--- config.mk ---
export PLATFORM = ihp-sg13g2
export DESIGN_NAME = uart_receiver
export DESIGN_NICKNAME = d
export VERILOG_FILES = /design/src/rtl/uart_pkg.sv /design/src/rtl/uart_rx_sync.sv /design/src/rtl/uart_receiver.sv
export SDC_FILE = /design/constraint.sdc
export NUM_CORES = 1
export LEC_CHECK = 0
export BUFFER_PORTS_ARGS = -buffer_cell sg13g2_buf_2
export CORE_MARGIN = 30
export CORE_UTILIZATION = 35
export CTS_BUF_LIST = sg13g2_buf_4 sg13g2_buf_8
export DETAILED_ROUTE_END_ITERATION = 8
export PLACE_DENSITY = 0.61
export SYNTH_ARGS = -nofsm -noshare
export SYNTH_HDL_FRONTEND = slang
export SYNTH_SLANG_ARGS = --single-unit
--- constraint.sdc ---
create_clock -name clk -period 1.6 [get_ports clk]
set_clock_uncertainty 0.15 [all_clocks]
set_input_delay 0 -clock clk [delete_from_list [all_inputs] [get_ports clk]]
set_output_delay 0 -clock clk [all_outputs]
set_load 0.05 [all_outputs]
--- src/rtl/uart_pkg.sv ---
// Shared UART definitions: receive FSM states, frame width and baud-rate divisor math.
// Used by both the receive stage and the transmit controller.
package uart_pkg;

  typedef enum logic [1:0] {IDLE, START, DATA, STOP} uart_rx_state_t;

  localparam int UART_DATA_BITS = 8;

  // Clocks per bit, rounded to nearest.
  function automatic int unsigned clks_per_bit(input int unsigned clk_hz, input int unsigned baud);
    return (clk_hz + baud / 2) / baud;
  endfunction

endpackage

--- src/rtl/uart_rx_sync.sv ---
// UART pin conditioner: 2-flop synchroniser, 3-sample history, majority vote and falling-edge detect.
// Latency 2 clks to rx_s; no backpressure. All flops reset to idle-high so reset never fakes a start bit.
module uart_rx_sync (
  input  logic clk,
  input  logic rst_n,
  input  logic pin_rx,
  output logic vote,
  output logic fall
);

  logic       rx_meta;
  logic       rx_s;
  logic [2:0] hist;

  always_ff @(posedge clk) begin
    if (!rst_n) begin
      rx_meta <= 1'b1;
      rx_s    <= 1'b1;
      hist    <= 3'b111;
    end else begin
      rx_meta <= pin_rx;
      rx_s    <= rx_meta;
      hist    <= {hist[1:0], rx_s};
    end
  end

  // hist[0] is rx_s one cycle ago, so a held-low line never re-fires.
  assign fall = hist[0] & ~rx_s;
  assign vote = (hist[0] & hist[1]) | (hist[0] & hist[2]) | (hist[1] & hist[2]);

endmodule

--- src/rtl/uart_receiver.sv ---
// 8N1 UART receiver: start validation, mid-bit majority sampling, stop check, one-entry valid/ready holding register.
// valid rises 1 clk after the stop-bit sample; a byte completing while the register is full and not drained is dropped (overrun).
module uart_receiver
  import uart_pkg::*;
#(
  parameter int unsigned CLK_FREQ_HZ = 30_000_000,
  parameter int unsigned BAUD        = 115200
) (
  input  logic                      clk,
  input  logic                      rst_n,
  input  logic                      pin_rx,
  output logic [UART_DATA_BITS-1:0] data,
  output logic                      valid,
  input  logic                      ready,
  output logic                      frame_error,
  output logic                      overrun,
  output logic                      busy
);

  localparam int unsigned CLKS_PER_BIT = clks_per_bit(CLK_FREQ_HZ, BAUD);
  localparam int unsigned HALF_BIT     = CLKS_PER_BIT / 2;
  localparam int          CW           = $clog2(CLKS_PER_BIT);
  localparam int          IW           = $clog2(UART_DATA_BITS);

  generate
    if (CLKS_PER_BIT < 8) begin : g_bad_baud
      $error("uart_receiver: CLKS_PER_BIT must be at least 8");
    end
  endgenerate

  uart_rx_state_t            state;
  uart_rx_state_t            next_state;
  logic [CW-1:0]             cnt;
  logic [IW-1:0]             idx;
  logic [UART_DATA_BITS-1:0] shreg;
  logic                      vote;
  logic                      fall;
  logic                      half_hit;
  logic                      bit_end;
  logic                      last_bit;
  logic                      sample_bit;
  logic                      byte_done;
  logic                      stop_bad;
  logic                      load;
  logic                      drop;

  uart_rx_sync u_sync (
    .clk    (clk),
    .rst_n  (rst_n),
    .pin_rx (pin_rx),
    .vote   (vote),
    .fall   (fall)
  );

  assign half_hit = (cnt == CW'(HALF_BIT));
  assign bit_end  = (cnt == CW'(CLKS_PER_BIT - 1));
  assign last_bit = (idx == IW'(UART_DATA_BITS - 1));

  always_ff @(posedge clk) begin
    if (!rst_n) state <= IDLE;
    else        state <= next_state;
  end

  always_comb begin
    next_state = state;
    case (state)
      IDLE:  if (fall) next_state = START;
      START: if (half_hit) next_state = vote ? IDLE : DATA;
      DATA:  if (bit_end && last_bit) next_state = STOP;
      STOP:  if (bit_end) next_state = IDLE;
      default: next_state = IDLE;
    endcase
  end

  always_comb begin
    busy       = (state != IDLE);
    sample_bit = (state == DATA) && bit_end;
    byte_done  = (state == STOP) && bit_end && vote;
    stop_bad   = (state == STOP) && bit_end && !vote;
    load       = byte_done && (!valid || ready);
    drop       = byte_done && valid && !ready;
  end

  always_ff @(posedge clk) begin
    if (!rst_n) begin
      cnt         <= '0;
      idx         <= '0;
      shreg       <= '0;
      data        <= '0;
      valid       <= 1'b0;
      frame_error <= 1'b0;
      overrun     <= 1'b0;
    end else begin
      // Restart the bit timer on every state change and at each data-bit boundary.
      if (state == IDLE || next_state != state || sample_bit) cnt <= '0;
      else                                                    cnt <= cnt + 1'b1;

      if (state == START)  idx <= '0;
      else if (sample_bit) idx <= idx + 1'b1;

      if (sample_bit) shreg <= {vote, shreg[UART_DATA_BITS-1:1]};

      if (load) data <= shreg;

      if (load)                valid <= 1'b1;
      else if (valid && ready) valid <= 1'b0;

      frame_error <= stop_bad;
      overrun     <= drop;
    end
  end

endmodule

# After elaboration in Yosys (flattened, before gate mapping)
# Index checks and enable logic that the tools add are counted.
totals:
  reg_bits: 38
  in_bits: 4
op_classes:
  add_sub_neg: 2
  bitwise_logic: 8
  n_reduce_logical: 20
  eq_ne: 7
  n_mux: 8
op_table:
  columns: ["cell", "n"]
  rows:
  - ["2-to-1 mux 2 bit", 5]
  - ["adder 9 x 1 -> 9 bit (second input constant)", 1]
  - ["equality test 9 x 8 -> 1 bit (second input constant)", 1]
  - ["equality test 9 bit (second input constant)", 1]
  - ["logical AND 1 bit", 9]
  - ["one-hot mux 2 bit (4 select lines)", 1]
  - ["bitwise AND 1 bit", 4]
  - ["equality test 2 bit (second input constant)", 2]
  - ["nonzero test 2 bit", 2]
  - ["OR reduction 2 bit", 2]
  - ["adder 3 x 1 -> 3 bit (second input constant)", 1]
  - ["equality test 3 bit (second input constant)", 1]
  - ["zero test 1 bit", 3]
  - ["logical OR 1 bit", 3]
  - ["equality test 2 x 1 -> 1 bit (second input constant)", 1]
  - ["zero test 2 bit", 1]
  - ["2-to-1 mux 1 bit", 2]
  - ["inequality test 2 bit", 1]
  - ["inverter 1 bit", 2]
  - ["OR 1 bit", 2]

# Longest topological paths before layout
# Gate-level depths: netlist (run 1).
logic_depth:
  depth_word: 10
  ltp_mapped: 6
  ltp_nobuf: 4

# Modules after synthesis
# From an unflattened synthesis (run 1), not the netlist that was laid out.
unflattened:
  hier_cells: 199
  hier_area_um2: 3421.9
by_module_without_submodules:
  columns: ["module", "cells_per_inst", "area_each_um2", "instances", "seq_area_each_um2"]
  rows:
  - ["uart_receiver", 184, 3086.2, 1, 1616.6]
  - ["uart_rx_sync", 15, 335.7, 1, 244.9]

# Worst setup path before layout (run 1)
# Ideal clock, no wire load.
synth_path:
  kind: "register to register"
  start: "register cnt[0]"
  end: "register data[0]"
  synth_period_minus_slack_ns: 1.404
  arrival_time_ns: 1.132
  stages_incl_launch_ff: 6
  required_time_ns: 1.328
  setup_slack_ns: 0.196
  cell_sequence: "dfrbpq_1 -> and2_2 -> buf_8 -> nand3_1 -> nor4_2 -> mux2_1"
synth_between:
  elab_chain_cells: 4
synth_lines:
  columns: ["item", "line_no", "source"]
  rows:
  - ["start: declaration", "uart_receiver.sv:33", "logic [CW-1:0] cnt;"]
  - ["start signal: assignment", "uart_receiver.sv:96", "else cnt <= cnt + 1'b1;"]
  - ["equality test 9 bit", "uart_receiver.sv:56", "assign bit_end = (cnt == CW'(CLKS_PER_BIT - 1));"]
  - ["logical AND 1 bit (2 in series)", "uart_receiver.sv:78", "byte_done = (state == STOP) && bit_end && vote;"]
  - ["logical AND 1 bit", "uart_receiver.sv:80", "load = byte_done && (!valid || ready);"]
  - ["end signal: assignment", "uart_receiver.sv:103", "if (load) data <= shreg;"]
  - ["end: declaration", "uart_receiver.sv:12", "output logic [UART_DATA_BITS-1:0] data,"]
# No other way between the ends.
# A chain may end at the register's enable or synchronous reset.

# Worst setup path in the final report (run 1)
layout_path:
  start: "register cnt[0]"
  end: "register data[1]"
# Same word-level chain as after synthesis.

==> results of run 1 <==
## path summary, 6_finish.rpt
path	end	cells after the start	from
worst max-delay path	data[1]$_SDFFE_PN0P_	5	cnt[0]$_SDFF_PP0_
worst min register to register	u_sync.rx_s$_SDFF_PN1_	1	u_sync.rx_meta$_SDFF_PN1_
worst min-delay path	u_sync.rx_s$_SDFF_PN1_	1	u_sync.rx_meta$_SDFF_PN1_
worst max register to register	data[1]$_SDFFE_PN0P_	5	cnt[0]$_SDFF_PP0_
## critical path: cells and delay by family (launching register included)
kind	cells	cell delay, ns
buf+inv	1	0.23
flops	1	0.23
mux	1	0.21
simple gates	3	0.49
## stage by stage
stage                     instances  cell area, um^2  utilization (%)  setup slack, ns  hold WS [ns]
after global routing            253             3960             43.1           0.0782         0.142
final                           253             3960             43.1            0.170         0.127
after global placement          238             3760             40.8            0.174        0.0103
after detailed placement        238             3760             40.8            0.163        0.0125
after CTS                       253             3960             43.1            0.149         0.133
after floorplan                 220             3610                -            0.196       -0.0532
## synthesized netlist by cell type, drive strengths merged
cell type and number:
a21oi 11, a221oi 1, and2 24, and3 1, and4 3, buf 11
dfrbpq 38, inv 5, mux2 10, nand2 9, nand2b 6, nand3 14
nand3b 1, nand4 6, nor2 3, nor2b 3, nor3 11, nor4 2
o21ai 14, or4 1, tiehi 1, xnor2 4, xor2 4
## power breakdown
part	total (mW)	internal, mW	switching, mW
sequential	1.28	1.27	0.00279
combinational	0.0467	0.0159	0.0308
clock	0.421	0.209	0.211
## cells by family after synthesis
logic type      Yosys count
other cells               1
buf+inv                  16
flops                    38
mux                      10
compound gates           26
xor+xnor                  8
simple gates             84
## layout make-up
type / count / area (um^2) / area share, %
Clock inverter: 2 / 10.9 / 0.275
Multi-Input combinational cell: 128 / 1350 / 34.1
Tie cell: 38 / 276 / 6.96
Timing Repair Buffer: 33 / 307 / 7.73
Inverter: 5 / 27.2 / 0.686
Clock buffer: 9 / 131 / 3.30
Sequential cell: 38 / 1860 / 47.0
## per-layer routing
layer / share of wire, % / wire, um / global-route usage (%)
Metal4: 1.1 / 56 / 0
Metal2: 57 / 2870 / 7.96
Metal3: 42 / 2080 / 4.55
Metal5: 0 / 0 / 0
## placed cells by master, fill, tap and decap left out, drive strengths merged
master       netlist  routed
dfrbpq            38      38
tiehi              1      38
buf               11      38
and2              24      24
o21ai             14      14
nand3             14      14
a21oi             11      11
nor3              11      11
mux2              10      10
nand2              9       9
inv                5       7
nand2b             6       6
nand4              6       6
xor2               4       4
xnor2              4       4
dlygate4sd3        0       4
and4               3       3
nor2               3       3
nor2b              3       3
nor4               2       2
a221oi             1       1
or4                1       1
nand3b             1       1
and3               1       1
## sequential cells by signal, indices dropped and copies added (netlist names)
register        count
state               2
u_sync.rx_s         1
frame_error         1
valid               1
data                8
overrun             1
u_sync.rx_meta      1
cnt                 9
shreg               8
idx                 3
u_sync.hist         3
==> flow_summary.ini, run 1 <==
[timing]
timing.fmax_mhz = 700
rsz0062_at_grt = no
drv_fanout = 0
slew_violations = 0
finalHoldViolCount = 0
min_period_ns = 1.43
fin_crit_sh_pct = 89.3
worstMarginPinSlew_ns = 0.251
setup_viol = 0
finalSetupTns_ns = 0
max_slew_margin_pct = 90.0

[setup_path]
r2r_setup_slack_ns = 0.17
cp.arrival_ns = 1.39
path_max_fanout = 8
max_stage_delay_ns = 0.23
worst_setup_path_end_kind = flop
path_class = flop to flop
crit_chain = and2_2 > nand3_1 > nor4_2 > buf_1 > mux2_1
critPathLaunchType = flop
cp_slowest_cell = dfrbpq_1
critical_path_required_ns = 1.56

[yosys]
synth-seq-cells = 38
synthXorXnorAreaFrac_pct = 3.47
synthTopCellsByArea = dfrbpq_1 (56%), and2_1 (6.2%), mux2_1 (5.4%)
synth_seq_area_share_pct = 55.7
ys_warn_count = 1
syn_area_per_cell_um2 = 18.3
synth_comb_area_leader = simple AND/OR/NAND/NOR gates
muxShareOfSynthArea_pct = 5.43
synth.distinct_cells = 26
synthSimpleGateAreaFrac_pct = 24.3
yosysTopAreaCell = dfrbpq_1
netlist_area_um2 = 3340
yosys.area.top_type_share_pct = 55.7
synth_cells = 183
synth_compound_area_share_pct = 7.22

[clock_network]
cts_htree_levels = 3
cts.path.max_buffers = 2
cts_buffers = 9
clock-sinks = 38
clk_latency_ns = 0.23
cts_hold_buf = 4
cts-resized-gates = 0
path_clk_slew_ns = 0.04
tritoncts = built
postCtsSetupBuffers = 0
clockRootBuffer = buf_4

[power]
leakage_nw = 338
vdd_drop_max_mv = 3.74
p_total_mw = 1.74
p_per_area_nw_per_um2 = 440

[drt]
drt_wl_total_um = 5010
drt_iter0_markers = 97
drc_errors = 0
firstDrtPassIters = 4
route.vias.total = 1339
drtAntennaViolNets = 0
viasPerCell = 5.29
post_drt_wl_per_cell_um = 19.8

[floorplan]
well_tap_count = 0
core-area_um2 = 9210
dieArea_um2 = 24900
dieWidth_um = 158
start_util_pct = 36.3
row_count = 25
die_h_um = 158
io_pins = 16

[flow_run]
maxCapViolCount = 0

[finish]
layout-drive-gt1-share_pct = 12.3
antenna_cells = 0
n_fill_cell = 585
final_nets = 257
area_delta_synth_final_pct = 18.6

[placement]
hpwl_um = 3770
numPortBuffers = 15
gp_congestion = 0.480

[global_route]
grt_pass1_vias = 1396
grt_max_degree = 9
antenna_found_initial = 0
grt_overflow = 0
grt_pass1_wl_um = 8030
grt_usage_pct = 3.03

[outcome]
status = completed

[hold_path]
min_path_type = flop to flop
Power figures use the tool's default switching activity.
==> run 2: changes to the inputs <==
--- a/config.mk
+++ b/config.mk
@@ -10,7 +10,7 @@
 export CORE_UTILIZATION = 35
 export CTS_BUF_LIST = sg13g2_buf_4 sg13g2_buf_8
 export DETAILED_ROUTE_END_ITERATION = 8
-export PLACE_DENSITY = 0.61
+export PLACE_DENSITY = 0.63
 export SYNTH_ARGS = -nofsm -noshare
 export SYNTH_HDL_FRONTEND = slang
 export SYNTH_SLANG_ARGS = --single-unit
==> constraint.sdc (replaced) <==
create_clock -name clk -period 1.21 [get_ports clk]
set_clock_uncertainty 0.15 [all_clocks]
set_input_delay 0 -clock clk [delete_from_list [all_inputs] [get_ports clk]]
set_output_delay 0 -clock clk [all_outputs]
set_load 0.05 [all_outputs]
==> run 2 against run 1 <==
The flow now finishes with violations (negative setup slack). Via count up 8.0%. Critical path depth is the same. Final cell count up 11%. Core utilization grew 3.6 points. Maximum frequency up 16%. Sequential share of layout area is 3.5 points lower. Die area unchanged.
==> flow_summary.ini, run 2 (synthesis results as in run 1) <==
[outcome]
status = finished, violations left
violations = negative setup slack

[floorplan]
start_util_pct = 36.3
io_pins = 16
row_count = 25
die_h_um = 158
dieArea_um2 = 24900
well_tap_count = 0
dieWidth_um = 158
core-area_um2 = 9210

[power]
leakage_nw = 324
p_total_mw = 2.35
p_per_area_nw_per_um2 = 547
vdd_drop_max_mv = 7.84

[hold_path]
min_path_type = flop to flop

[timing]
slew_violations = 0
fin_crit_sh_pct = 101
drv_fanout = 0
timing.fmax_mhz = 814
setup_viol = 9
setup_slack_ns = -0.0179
finalHoldViolCount = 0
rsz0062_at_grt = yes
worstMarginPinSlew_ns = 0.180
max_slew_margin_pct = 92.8
whs_ns = 0.121
min_period_ns = 1.23
finalSetupTns_ns = -0.110

[finish]
largestRegisters = cnt: 9 flops, data: 8 flops, shreg: 8 flops
final_nets = 280
antenna_cells = 0
area_delta_synth_final_pct = 28.5
largest_register_ffs = 9
layout-drive-gt1-share_pct = 19.9
most-common-layout-cells = tiehi (38), dfrbpq_1 (34), buf_1 (24)
final_cell_area_um2 = 4300
final_common_cell = tiehi
largest_register = cnt

[drt]
viasPerCell = 5.15
firstDrtPassIters = 6
route.vias.total = 1446
drt_iter0_markers = 92
post_drt_wl_per_cell_um = 19.4
drtAntennaViolNets = 0
drt_wl_total_um = 5450
drc_errors = 0

[clock_network]
cts_buffers = 9
clock-sinks = 38
cts_htree_levels = 3
tritoncts = built
path_clk_slew_ns = 0.05
clk_latency_ns = 0.23
cts.path.max_buffers = 2
clockRootBuffer = buf_4

[global_route]
grt_pass1_vias = 1482
grt_max_degree = 9
grt_usage_pct = 3.19
grt_overflow = 0
antenna_found_initial = 0
grt_pass1_wl_um = 8630

[setup_path]
path_class = flop to flop
critical_path_required_ns = 1.17
critPathLaunchType = flop
cp.arrival_ns = 1.19
path_max_fanout = 8
worst_setup_path_end_kind = flop

[placement]
numPortBuffers = 15
gp_congestion = 0.479
dpl_cell_area_um2 = 3870
hpwl_um = 3970
post-place-ws_ns = -0.0177

[flow_run]
maxCapViolCount = 0
[run 2: changes by cell type in the layout (fill, tap and decap cells not counted), sizes merged]
cell,previous run,this run
buf,38,62
dlygate4sd3,4,3
inv,7,12
[run 2: final timing paths]
kind / startpoint / end / slack (ns) / cells past startpoint
hold / removal: u_sync.rx_meta$_SDFF_PN1_ / u_sync.rx_s$_SDFF_PN1_ / 0.12 / 1
setup reg to reg: cnt[8]$_SDFF_PP0_ / data[0]$_SDFFE_PN0P_ / -0.02 / 5
setup / recovery: cnt[8]$_SDFF_PP0_ / data[0]$_SDFFE_PN0P_ / -0.02 / 5
hold reg to reg: u_sync.rx_meta$_SDFF_PN1_ / u_sync.rx_s$_SDFF_PN1_ / 0.12 / 1
[run 2: area by class of cell]
class,instances,area (um^2)
clock buffer,9,131
clock inverter,7,38.1
fill,563,4910
inverter,5,27.2
multi-input combinational,128,1390
sequential,38,1870
tie,38,276
timing repair buffer,56,564
[run 2: what timing repair did]
action	CTS	global route
endpoints found under the setup margin	17	27
hold buffers	3	0
gates resized for setup	2	22
cloned	0	0
setup buffers	3	12
pin swaps	3	16
hold endpoints to repair	9	0
[run 2: layer usage]
metal | wire length, um | vias to the layer above | track usage [%]
Metal5 | 0 | - | 0
Metal4 | 83 | 0 | 0
Metal3 | 2300 | 34 | 4.79
Metal2 | 3070 | 592 | 8.37
Metal1 | - | 820 | -
[run 2: critical path, stage by stage (launching register included)]
cell and delay (ns):
dfrbpq_1 0.18, nor2b_2 0.13, nand3_1 0.16, nor4_2 0.19, buf_8 0.13, mux2_1 0.16
[run 2: metrics by stage]
stage	cells	util (%)
floorplan	220	-
global placement	250	42.1
detailed placement	250	42.1
CTS	272	44.7
global route	281	46.7
finish	281	46.7
[run 2: power by group]
part | internal, mW | switching, mW | total [mW]
clock network | 0.290 | 0.304 | 0.594
registers | 1.68 | 0.00301 | 1.69
logic | 0.0230 | 0.0447 | 0.0677
